==> src/rtl/syndown_timer_pkg.sv <==
// Shared definitions for the syndown_timer interval timer: control states,
// default counter width and a zero-detect helper.
package syndown_timer_pkg;

  localparam int DEFAULT_WIDTH = 16;

  typedef enum logic [1:0] {
    ST_IDLE = 2'b00,
    ST_RUN  = 2'b01,
    ST_DONE = 2'b10
  } state_e;

  function automatic logic is_zero(input logic [31:0] v);
    return (v == 32'd0);
  endfunction

endpackage

==> src/rtl/syndown_timer_bit.sv <==
// One-bit down-count slice: clear beats load beats toggle; borrow ripples
// to the next slice only when this bit is already zero.
module syndcnt_bit (
  input  logic CLK,
  input  logic CLR,
  input  logic LDL,
  input  logic BI,
  input  logic D,
  output logic Q,
  output logic QB,
  output logic BO
);

  logic q_q;
  logic q_d;

  always_comb begin
    q_d = q_q;
    if (!LDL) begin
      q_d = D;
    end else if (BI) begin
      q_d = ~q_q;
    end
  end

  always_ff @(posedge CLK) begin
    if (CLR) begin
      q_q <= 1'b0;
    end else begin
      q_q <= q_d;
    end
  end

  assign Q  = q_q;
  assign QB = ~q_q;
  assign BO = BI & ~q_q;

endmodule

==> src/rtl/syndown_timer.sv <==
// Programmable down-counting interval timer: a borrow chain of one-bit
// slices plus the IDLE/RUN/DONE control that decides loads and terminal counts.
module syndown_timer
  import syndown_timer_pkg::*;
#(
  parameter int WIDTH = DEFAULT_WIDTH
) (
  input  logic             CLK,
  input  logic             RESET,
  input  logic [WIDTH-1:0] D,
  input  logic             WRL,
  input  logic             STRT,
  input  logic             STOP,
  input  logic             AUTO,
  input  logic             CI,
  output logic [WIDTH-1:0] Q,
  output logic [WIDTH-1:0] QB,
  output logic             TC,
  output logic             BO,
  output logic             RUNNING
);

  state_e           state_q, state_d;
  logic [WIDTH-1:0] reload_q, reload_d;
  logic             tc_q, tc_d;
  logic             load;
  logic [WIDTH-1:0] load_val;
  logic [WIDTH:0]   borrow;
  logic             run;
  logic             q_zero;

  assign run       = (state_q == ST_RUN);
  assign q_zero    = is_zero(32'(Q));
  assign borrow[0] = run & CI;

  // Any load overrides the chain's toggling, so a zero-count tick never wraps.
  always_comb begin
    state_d  = state_q;
    reload_d = WRL ? reload_q : D;
    tc_d     = 1'b0;
    load     = 1'b0;
    load_val = Q;
    if (STOP) begin
      load    = 1'b1;
      state_d = ST_IDLE;
    end else if (STRT) begin
      load     = 1'b1;
      load_val = WRL ? reload_q : D;
      state_d  = ST_RUN;
    end else if (run && CI && q_zero) begin
      tc_d = 1'b1;
      load = 1'b1;
      if (AUTO) begin
        load_val = reload_q;
      end else begin
        load_val = '0;
        state_d  = ST_DONE;
      end
    end
  end

  always_ff @(posedge CLK) begin
    if (RESET) begin
      state_q  <= ST_IDLE;
      reload_q <= '0;
      tc_q     <= 1'b0;
    end else begin
      state_q  <= state_d;
      reload_q <= reload_d;
      tc_q     <= tc_d;
    end
  end

  for (genvar i = 0; i < WIDTH; i++) begin : g_bit
    syndcnt_bit u_bit (
      .CLK (CLK),
      .CLR (RESET),
      .LDL (~load),
      .BI  (borrow[i]),
      .D   (load_val[i]),
      .Q   (Q[i]),
      .QB  (QB[i]),
      .BO  (borrow[i+1])
    );
  end

  assign BO      = borrow[WIDTH];
  assign TC      = tc_q;
  assign RUNNING = run;

endmodule

==> config.mk <==
export PLATFORM = asap7
export DESIGN_NAME = syndown_timer
export DESIGN_NICKNAME = d
export VERILOG_FILES = /design/src/rtl/syndown_timer_pkg.sv /design/src/rtl/syndown_timer_bit.sv /design/src/rtl/syndown_timer.sv
export SDC_FILE = /design/constraint.sdc
export NUM_CORES = 1
export LEC_CHECK = 0
export ABC_AREA = 1
export CAP_MARGIN = 40
export CORE_MARGIN = 1
export CORE_UTILIZATION = 25
export CORNER = WC
export DETAILED_ROUTE_END_ITERATION = 10
export DONT_BUFFER_PORTS = 1
export HOLD_SLACK_MARGIN = 12.0
export PLACE_DENSITY = 0.43
export SYNTH_ARGS = -nofsm -noshare
export SYNTH_HDL_FRONTEND = slang
export SYNTH_HIERARCHICAL = 1
export SYNTH_MINIMUM_KEEP_SIZE = 0
export SYNTH_SLANG_ARGS = --single-unit
==> constraint.sdc <==
# times in ps, capacitances in fF
create_clock -name CLK -period 899 [get_ports CLK]
set_input_delay 179.8 -clock CLK [delete_from_list [all_inputs] [get_ports CLK]]
set_output_delay 179.8 -clock CLK [all_outputs]
set_load 3 [all_outputs]
==> results of run 1 <==
==> final timing paths <==
path	to	startpoint	cells past startpoint
setup / recovery	BO	state_q[1]$_SDFFE_PP0P_	18
hold / removal	reload_q[0]$_SDFF_PP0_	RESET	1
setup reg to reg	g_bit[15].u_bit/Q$_SDFFE_PP0P_	state_q[1]$_SDFFE_PP0P_	20
hold reg to reg	state_q[0]$_SDFFE_PP0P_	state_q[0]$_SDFFE_PP0P_	3
==> sequential cells by signal (all words and copies together) (netlist names) <==
signal / count
g_bit.u_bit/Q: 16
TC: 1
reload_q: 16
state_q: 2
==> where the power goes <==
part           switching (mW)  total (mW)  internal [mW]
registers             0.00409      0.0434         0.0392
clock network          0.0124      0.0243         0.0118
logic                  0.0170      0.0282         0.0108
==> synthesized netlist by cell type (all sizes together) <==
cell type and instances:
INV 66, AO21 17, OA21 9, NOR2 67
OR2 18, OA22 4, NAND2 23, DFFHQN 35
NAND3 2, AOI21 46, OR3 2, AND3 2
OAI21 35, AND2 19, BUF 9
==> metal layers <==
| layer | up-vias | global-route usage | wire length (um) |
|---|---|---|---|
| M1 | 1142 | - | - |
| M2 | 1453 | 0.119 | 388 |
| M3 | 96 | 0.102 | 413 |
| M4 | 45 | 0.0200 | 54 |
| M5 | 0 | 0.0198 | 44 |
| M6 | 0 | 0 | 0 |
| M7 | - | 0 | 0 |
==> cell type report <==
cell class / instances / share of cell area
inverters: 66 / 0.0689
multi-input cells: 244 / 0.586
well taps: 90 / 0.0599
flip-flops and latches: 35 / 0.233
clock buffers: 8 / 0.0186
repair buffers: 20 / 0.0336
==> logic make-up (layout without fill, tap and decap cells) <==
family / Yosys count / in the layout / synth area share
simple gates: 133 / 133 / 0.314
compound gates: 111 / 111 / 0.320
buf+inv: 75 / 94 / 0.103
flops: 35 / 35 / 0.263
==> timing repair <==
item                       in CTS  in global routing
setup buffers                  12                  3
gates resized for setup         0                  0
pin swaps                       1                  1
hold buffers                    0                  0
setup endpoints to repair       1                  1
==> run metrics, run 1 <==
Synth-to-Final Area Change 12.9%; CP Capture Type output pin; Worst Path Max Fanout 3; area of the mapped netlist about 39 sq um; total DRC errors in the routed layout 0; Starting Density 0.257; hold_ws just under 100 ps; cell type of the slowest stage on the worst timing path DFFHQNx1_ASAP7_75t_R; count of non-filler cells in the finished layout approximately 460; buffering stage count on the worst path with inverters included 1; die height 14.5 um; post-route cell area approximately 44 sq um; CTS tree done; cell types with the largest area share after synthesis DFFHQNx1_ASAP7_75t_R (26%), NOR2x1_ASAP7_75t_R (15%), AOI21x1_ASAP7_75t_R (14%); total power of the final layout 0.0958 mW; core outline area 151 sq um; Clock H-tree levels 2; area taken by multi-input logic gates about 26 sq um; Fillers between 700 and 800; total leakage power 510 nW; number of CTS-inserted buffers 5; remaining number of nets flagged by the antenna check after routing 0; dpl hpwl 723 um; number of antenna repair diodes 0; peak clock frequency supported by timing 1130 MHz; wire length of the first global-routing pass roughly 1.4 mm; syn avg cell area 0.110 sq um; global placement routability congestion 0.533; count of unique library cells instantiated by Yosys 24; Total Die Area 209 sq um; number of ports placed on the die boundary just under 60; number of storage elements in the synthesis netlist 35; worst path required time just over 700 ps; violation count after the first detailed-routing iteration 31; Total GRT Usage 0.0534; gr ovfl total 0; Total Negative Setup Slacks 0 ps; slew at the pin closest to its max-slew limit roughly 250 ps; status complete, no violations; detail-routed net length per standard cell roughly 1.9 um; min setup slack post-route between 10 and 15 ps; WP data arrival 706 ps; CTS Root Buffer Type BUFx4_ASAP7_75t_R; fraction of the yosys area taken by sequential cells 0.263; Final Setup Violations 0; clock buffer depth 2; flop2flop setup slack approximately 200 ps; Layout Utilization 0.290; period utilisation layout 0.986; cell type contributing the most total cell area after synthesis DFFHQNx1_ASAP7_75t_R; top-area cell type share of the netlist area 0.263; areal power density over the cells ~2200 nW/um^2; site row count 45; Final Hold Viols 0; Crit Path Class flop to output pin; via count of the first global-routing pass approximately 2600; leading cell type in the layout, fill and taps excluded NOR2x1_ASAP7_75t_R; maximum ir drop on the vdd rail between 400 and 500 uV; Storage cell area approximately 10 sq um; clock-pin slew on the worst setup and hold paths approximately 33 ps; DR vias 2736; clock sink count 35; Cell Chain, Critical Path NAND3x2 -> INVx5 -> AND2x4 -> AND2x4 -> AND2x4 -> AND2x4 -> AND2x4 -> AND2x4 -> AND2x4 -> AND2x4 -> AND2x4 -> AND2x4 -> AND2x4 -> AND2x4 -> AND2x4 -> AND2x4 -> AND2x4 -> AND2x4; count of input and output buffers 0; Synth Net Count 377; most numerous cell on the critical path AND2x4_ASAP7_75t_R; first drt pass iteration count 2; instance area at placement 41.9 sq um; max-capacitance violation count 0; worst-skew pair later-pin latency between 80 and 90 ps; DIE WIDTH around 14 um; total of warnings raised by yosys 48; worst min-delay path category primary input to flop; worst slack after detailed placement -0.288 ps; Synth Instances 354; worst slew margin relative to its limit 0.207; pins over their slew limit 0; Final Net Count 395; delay-heaviest family, CP simple AND/OR/NAND/NOR gates; shortest period the worst path allows slightly below 900 ps; longest individual stage delay on the worst path approximately 100 ps; sort of element at the start of the critical path flop; placed cell count 440; via count normalized by instance count 5.91; RSZ-0062 raised after global routing yes; pin count of the biggest net entering global routing 34; Post-Route Skew approximately 5.7 ps; fraction of layout instances using a drive strength above 1 0.244; most used cells in the layout excluding fill and tap cells NOR2x1_ASAP7_75t_R (65), INVx1_ASAP7_75t_R (61), AOI21x1_ASAP7_75t_R (46); Total Wirelength approximately 900 um
Power figures use the tool's default switching activity.
==> run 2, diff against run 1 <==
- ABC_AREA: 1 -> not set
- ABC_CLOCK_PERIOD_IN_PS: not set -> 899
==> run 2 against run 1 <==
Against the previous run: critical path type unchanged; sequential cell count unchanged; hold slack got worse by 13 ps; setup slack improved by 1.1 ps; utilization decreased by 0.081 points; via count decreased by 11%; non-clock buffer count increased by 6; critical endpoint unchanged; clock power about the same.
==> run metrics, run 2 <==
status complete, no violations; origin of the worst setup path state_q[0]$_SDFFE_PP0P_; CP Capture Type output pin; shortest period the worst path allows 885 ps (-1.06 ps); dpl hpwl 617 um (-15%); Synth Instances 282 (-20%); detail-routed net length per standard cell 2.16 um (+11%); global placement routability congestion 0.523 (-1.9%); Storage cell area 10.2 sq um (unchanged); reg-to-reg critical path startpoint state_q[0]$_SDFFE_PP0P_; max-capacitance violation count 0 (unchanged); violation count after the first detailed-routing iteration 30 (-3.2%); top layer in use M5; DR vias 2429 (-11%); worst min-delay path category primary input to flop; total leakage power 492 nW (-3.5%); total DRC errors in the routed layout 0 (unchanged); delay-heaviest family, CP simple AND/OR/NAND/NOR gates; areal power density over the cells 2230 nW/um^2 (+1.9%); number of storage elements in the synthesis netlist 35 (unchanged); clock sink count 35 (unchanged); switching share of total power 0.303 (-0.0464); Crit Path Class flop to output pin; share of flip-flops with an asynchronous set or reset 0 (unchanged); Clock H-tree levels 2 (unchanged); core outline area 130 sq um (-14%); CTS Root Buffer Type BUFx4_ASAP7_75t_R; M2 wire length 339 um (-13%); Clock Power Share 0.291 (+0.038); Synth Net Count 305 (-19%); cell types with the largest area share after synthesis DFFHQNx1_ASAP7_75t_R (31%), OAI21x1_ASAP7_75t_R (9.1%), NOR2x1_ASAP7_75t_R (7.6%); instance area at placement 35.8 sq um (-15%); worst-skew pair later-pin latency 80 ps (about the same); total power of the final layout 0.0841 mW (-12%); M3 WL 366 um (-11%); most frequent cells after synthesis INVx1_ASAP7_75t_R (49), DFFHQNx1_ASAP7_75t_R (35), NOR2x1_ASAP7_75t_R (29); Gate power share 0.222 (-0.072); remaining number of nets flagged by the antenna check after routing 0 (unchanged); clock-pin slew on the worst setup and hold paths 34 ps (about the same); cell type of the slowest stage on the worst timing path DFFHQNx1_ASAP7_75t_R; syn avg cell area 0.118 sq um (+7.9%); area taken by multi-input logic gates 20.3 sq um (-21%); Total Die Area 184 sq um (-12%); internal power 0.0582 mW (-5.9%); count of input and output buffers 0 (unchanged); slew at the pin closest to its max-slew limit 251 ps (-2.60 ps); number of CTS-inserted buffers 5 (unchanged); die height 13.6 um (-6.3%); period utilisation layout 0.985 (-0.00117); Total Wirelength 841 um (-6.6%); CTS tree done; worst path required time 719 ps (about the same); top-area cell type share of the netlist area 0.306 (+0.0431); RSZ-0062 raised after global routing yes; fraction of layout instances using a drive strength above 1 0.301 (+0.0567); most used cells in the layout excluding fill and tap cells INVx1_ASAP7_75t_R (48), DFFHQNx1_ASAP7_75t_R (35), NOR2x1_ASAP7_75t_R (29); number of antenna repair diodes 0 (unchanged); pin count of the biggest net entering global routing 30 (-12%); min setup slack post-route 13.8 ps (+1.06 ps); Final Net Count 328 (-17%); gr ovfl total 0 (unchanged); most common cell in the netlist INVx1_ASAP7_75t_R; longest individual stage delay on the worst path 89 ps (-11 ps); Fillers 645 (-13%); Post-Route Skew 4.42 ps (-1.29 ps); site row count 42 (-6.7%); Final Hold Viols 0 (unchanged); pins over their slew limit 0 (unchanged); clock buffer depth 2 (unchanged); dominant synthesized flop cell DFFHQNx1_ASAP7_75t_R; cell type contributing the most total cell area after synthesis DFFHQNx1_ASAP7_75t_R; count of unique library cells instantiated by Yosys 24 (unchanged); maximum ir drop on the vdd rail 567 uV (+22%); first drt pass iteration count 2 (unchanged); via count normalized by instance count 6.23 (+5.4%); Total GRT Usage 0.0553 (+0.00182); fraction of the yosys area taken by sequential cells 0.306 (+0.0431); Cell Chain, Critical Path INVx2 -> AND3x4 -> AND2x4 -> AND2x4 -> AND2x4 -> AND2x4 -> AND2x4 -> AND2x4 -> AND2x4 -> AND2x4 -> AND2x4 -> AND2x4 -> AND2x4 -> AND2x4 -> AND2x4 -> AND2x4 -> AND2x4 -> AND2x4; switching power total 0.0255 mW (-24%); area of the mapped netlist 33.4 sq um (-14%); startpoint of the most critical hold path RESET; peak clock frequency supported by timing 1130 MHz (+0.12%); worst slew margin relative to its limit 0.215 (+0.00814); leading cell type in the layout, fill and taps excluded INVx1_ASAP7_75t_R; sort of element at the start of the critical path flop; post-route cell area 37.8 sq um (-14%); buffering stage count on the worst path with inverters included 1 (unchanged); Final Setup Violations 0 (unchanged); fraction of power consumed by sequential logic 0.488 (+0.035); Synth-to-Final Area Change 13.2%; worst slack after detailed placement 8.14 ps (+8.43 ps); DIE WIDTH 13.6 um (-6.3%); Total Negative Setup Slacks 0 ps (unchanged); Worst Path Max Fanout 3 (unchanged); via count of the first global-routing pass 2195 (-15%); wire length of the first global-routing pass 1.21 mm (-13%); most numerous cell on the critical path AND2x4_ASAP7_75t_R; Starting Density 0.256 (-0.00154); WP data arrival 705 ps (about the same); M4 routed WL 84 um (+56%); total of warnings raised by yosys 48 (unchanged); number of ports placed on the die boundary 58 (unchanged)
## run 2: changes by cell type in the layout (fill, tap and decap cells not counted), sizes merged, moves of 8 or more
cell   change
AND2      +25
AOI21     -29
OAI21      -9
OR2       -16
NOR2      -38
AOI22      +8
INV       -17
## run 2: layout make-up
cell class / instances / area share
well taps: 84 / 0.0648
clock buffers: 8 / 0.0216
multi-input cells: 188 / 0.536
repair buffers: 26 / 0.0502
inverters: 49 / 0.0571
flip-flops and latches: 35 / 0.270
## run 2: what timing repair did
action,in CTS,in global routing
setup buffers,5,11
gates resized for setup,1,0
hold buffers,0,0
setup endpoints to repair,1,1
pin swaps,0,1
## run 2: worst register-to-register path, delay by kind of cell, from the launching register on
kind                   cells  stage delay, ps
AOI/OAI and AO/OA          2              42
buffers and inverters      2              49
DFF                        1              89
and+or+nand+nor           17             500
## run 2: routing by layer
metal  vias up  GRT usage
M1         964          -
M2        1291      0.121
M3         139      0.102
M4          35     0.0291
M5           0     0.0199
M6           0          0
M7           -          0
## run 2: through the flow
step / instances / hold slack (ps) / utilization
global placement: 366 / 89.6 / 0.274
floorplan: 282 / 86.1 / -
CTS: 379 / 85.1 / 0.283
finish: 390 / 84.4 / 0.290
global route: 390 / 82.7 / 0.290
detailed placement: 366 / 90.9 / 0.274
## run 2: kinds of logic after synthesis
| group | Yosys count | synth area share |
|---|---|---|
| simple gates | 109 | 0.323 |
| compound gates | 79 | 0.281 |
| flops | 35 | 0.306 |
| buf+inv | 59 | 0.0905 |
## run 2: final timing paths
path | to | slack (ps) | depth (start not counted)
setup / recovery | BO | 14 | 18
hold reg to reg | state_q[1]$_SDFFE_PP0P_ | 108 | 2
setup reg to reg | g_bit[15].u_bit/Q$_SDFFE_PP0P_ | 198 | 21
hold / removal | g_bit[9].u_bit/Q$_SDFFE_PP0P_ | 84 | 1
## run 2: power groups by stage
| stage | sequential [mW] | clock (mW) | combinational [mW] |
|---|---|---|---|
| 4_1_cts | 0.0411 | 0.0252 | 0.0184 |
| 5_1_grt | 0.0412 | 0.0263 | 0.0196 |
| 3_3_place_gp | 0.0425 | 0 | 0.0181 |
| 2_1_floorplan | 0.0423 | 0 | 0.0167 |
| 3_5_place_dp | 0.0425 | 0 | 0.0181 |
| 6_report | 0.0411 | 0.0244 | 0.0186 |
==> run 3, diff against run 2 <==
- ABC_CLOCK_PERIOD_IN_PS: 899 -> 1025
- BUFFER_PORTS_ARGS: not set -> -buffer_cell BUFx2_ASAP7_75t_R
- DONT_BUFFER_PORTS: 1 -> not set
- PLACE_DENSITY: 0.43 -> 0.46
- clock period: 899 -> 1025 ps (I/O delays scaled with it)
==> run 3 against run 2 <==
Against the previous run: hold slack better by 5.9 ps; wire length down 0.71%; final cell count up 10%; via count up 5.1%; sequential power down 14%; non-clock buffer count up 39; sequential cell count unchanged; combinational power up 9%; sequential share of layout area down 2.1 points; global-route usage up 0.16 points; utilization up 2.4 points; largest power group unchanged; critical endpoint unchanged.
==> run metrics, run 3 (synthesis gave the netlist of run 2 again) <==
status complete, no violations; clock buffer depth 2 (unchanged); sort of element at the start of the critical path primary input; first drt pass iteration count 4 (+2); leading cell type in the layout, fill and taps excluded BUFx2_ASAP7_75t_R; Total Die Area 184 sq um (unchanged); CP Capture Type output pin; Total GRT Usage 0.0569 (+0.00161); detail-routed net length per standard cell 1.95 um (-9.7%); worst path required time 820 ps (+101 ps); total power of the final layout 0.0835 mW (-0.72%); shortest period the worst path allows between 1000 and 1500 ps; via count normalized by instance count 5.95 (-4.4%); most used cells in the layout excluding fill and tap cells BUFx2_ASAP7_75t_R (64), INVx1_ASAP7_75t_R (49), DFFHQNx1_ASAP7_75t_R (35); Final Setup Violations 0 (unchanged); RSZ-0062 raised after global routing no; worst slew margin relative to its limit 0.164 (-0.0516); Clock H-tree levels 2 (unchanged); clock sink count 35 (unchanged); site row count 42 (unchanged); number of CTS-inserted buffers 5 (unchanged); violation count after the first detailed-routing iteration 41 (+37%); global placement routability congestion 0.517 (-1.3%); clock-pin slew on the worst setup and hold paths 34 ps (about the same); Worst Path Max Fanout 3 (unchanged); count of input and output buffers 57 (+57); core outline area 130 sq um (unchanged); period utilisation layout 0.985; number of antenna repair diodes 0 (unchanged); maximum ir drop on the vdd rail 460 uV (-19%); die height 13.6 um (unchanged); Final Hold Viols 0 (unchanged); Crit Path Class primary input to output pin; number of ports placed on the die boundary 58 (unchanged); Post-CTS Hold Buffers 0 (unchanged); dpl hpwl 631 um (+2.2%); CTS Root Buffer Type BUFx4_ASAP7_75t_R; WP data arrival 805 ps (+99 ps); total DRC errors in the routed layout 0 (unchanged); remaining number of nets flagged by the antenna check after routing 0 (unchanged); peak clock frequency supported by timing 990 MHz; pin count of the biggest net entering global routing 33 (+10%); gr ovfl total 0 (unchanged); Layout Utilization 0.314 (+0.0244); Starting Density 0.256 (unchanged); fraction of layout instances using a drive strength above 1 0.377 (+0.0762); worst-skew pair later-pin latency 81 ps (about the same); CTS tree done; total leakage power 547 nW (+11%); DR vias 2554 (+5.1%); Total Wirelength 835 um (-0.71%); Post-Route Skew 5.23 ps (+0.809 ps); DIE WIDTH 13.6 um (unchanged); wire length of the first global-routing pass 1.27 mm (+4.7%); Synth-to-Final Area Change 22.8%; pins over their slew limit 0 (unchanged); slew at the pin closest to its max-slew limit 268 ps (+16.5 ps); worst min-delay path category flop to flop; via count of the first global-routing pass 2498 (+14%); areal power density over the cells 2040 nW/um^2 (-8.4%); max-capacitance violation count 0 (unchanged); Final Net Count 367 (+12%)
==> run 3: cell count changes in the layout (fill, tap and decap cells not counted) <==
cell                change
INVx2_ASAP7_75t_R       -1
BUFx10_ASAP7_75t_R      +3
BUFx2_ASAP7_75t_R      +37
INVx1_ASAP7_75t_R       +1
BUFx4f_ASAP7_75t_R      -1
==> run 3: worst paths after layout <==
path | startpoint | to | slack (ps) | depth (start not counted)
hold / removal | state_q[1]$_SDFFE_PP0P_ | state_q[1]$_SDFFE_PP0P_ | 90 | 1
hold reg to reg | state_q[1]$_SDFFE_PP0P_ | state_q[1]$_SDFFE_PP0P_ | 90 | 1
setup reg to reg | state_q[0]$_SDFFE_PP0P_ | g_bit[15].u_bit/Q$_SDFFE_PP0P_ | 291 | 20
setup / recovery | CI | BO | 15 | 19
==> run 3: report_power, final <==
group          leakage (nW)  switching (mW)  internal (mW)
Combinational           433          0.0113        0.00851
Sequential             93.4         0.00152         0.0337
Clock                  21.0          0.0115         0.0165
Total                   547          0.0243         0.0587
==> run 3: critical path, cell delays in order <==
cell                delay, ps
BUFx2_ASAP7_75t_R          27
AND3x4_ASAP7_75t_R         44
AND2x4_ASAP7_75t_R         31
AND2x4_ASAP7_75t_R         31
AND2x4_ASAP7_75t_R         29
AND2x4_ASAP7_75t_R         30
AND2x4_ASAP7_75t_R         29
AND2x4_ASAP7_75t_R         30
AND2x4_ASAP7_75t_R         32
AND2x4_ASAP7_75t_R         32
AND2x4_ASAP7_75t_R         32
AND2x4_ASAP7_75t_R         32
AND2x4_ASAP7_75t_R         32
AND2x4_ASAP7_75t_R         31
AND2x4_ASAP7_75t_R         30
AND2x4_ASAP7_75t_R         32
AND2x4_ASAP7_75t_R         32
AND2x4_ASAP7_75t_R         30
BUFx4f_ASAP7_75t_R         30
==> run 3: final cells by class <==
cell class / count / area, sq um
fillers: 685 / 89.5
multi-input cells: 188 / 20.3
flip-flops and latches: 35 / 10.2
clock buffers: 8 / 1.12
well taps: 84 / 2.45
inverters: 49 / 2.14
repair buffers: 65 / 4.78
==> run 3: stage by stage <==
step	instance area (sq um)	setup WS (ps)	cells	hold slack (ps)	setup TNS, ps
2_1_floorplan	33.4	56.5	282	84.0	0
3_3_place_gp	39.4	0.588	417	87.4	0
3_5_place_dp	39.4	-3.50	417	88.0	-3.50
4_1_cts	40.5	2.86	425	88.3	0
5_1_grt	41.0	1.94	429	97.0	0
6_report	41.0	15.4	429	90.4	0
==> run 3: timing repair <==
action                     4_1_cts  5_1_grt
setup buffers                    0        4
setup endpoints to repair        1        1
gates resized for setup          2        2
==> run 3: layer usage <==
layer	vias up	wire length, um	track usage
M3	117	373	0.108
M6	0	0	0
M1	1042	-	-
M7	-	0	0
M5	0	25	0.0134
M4	33	52	0.0188
M2	1362	383	0.137
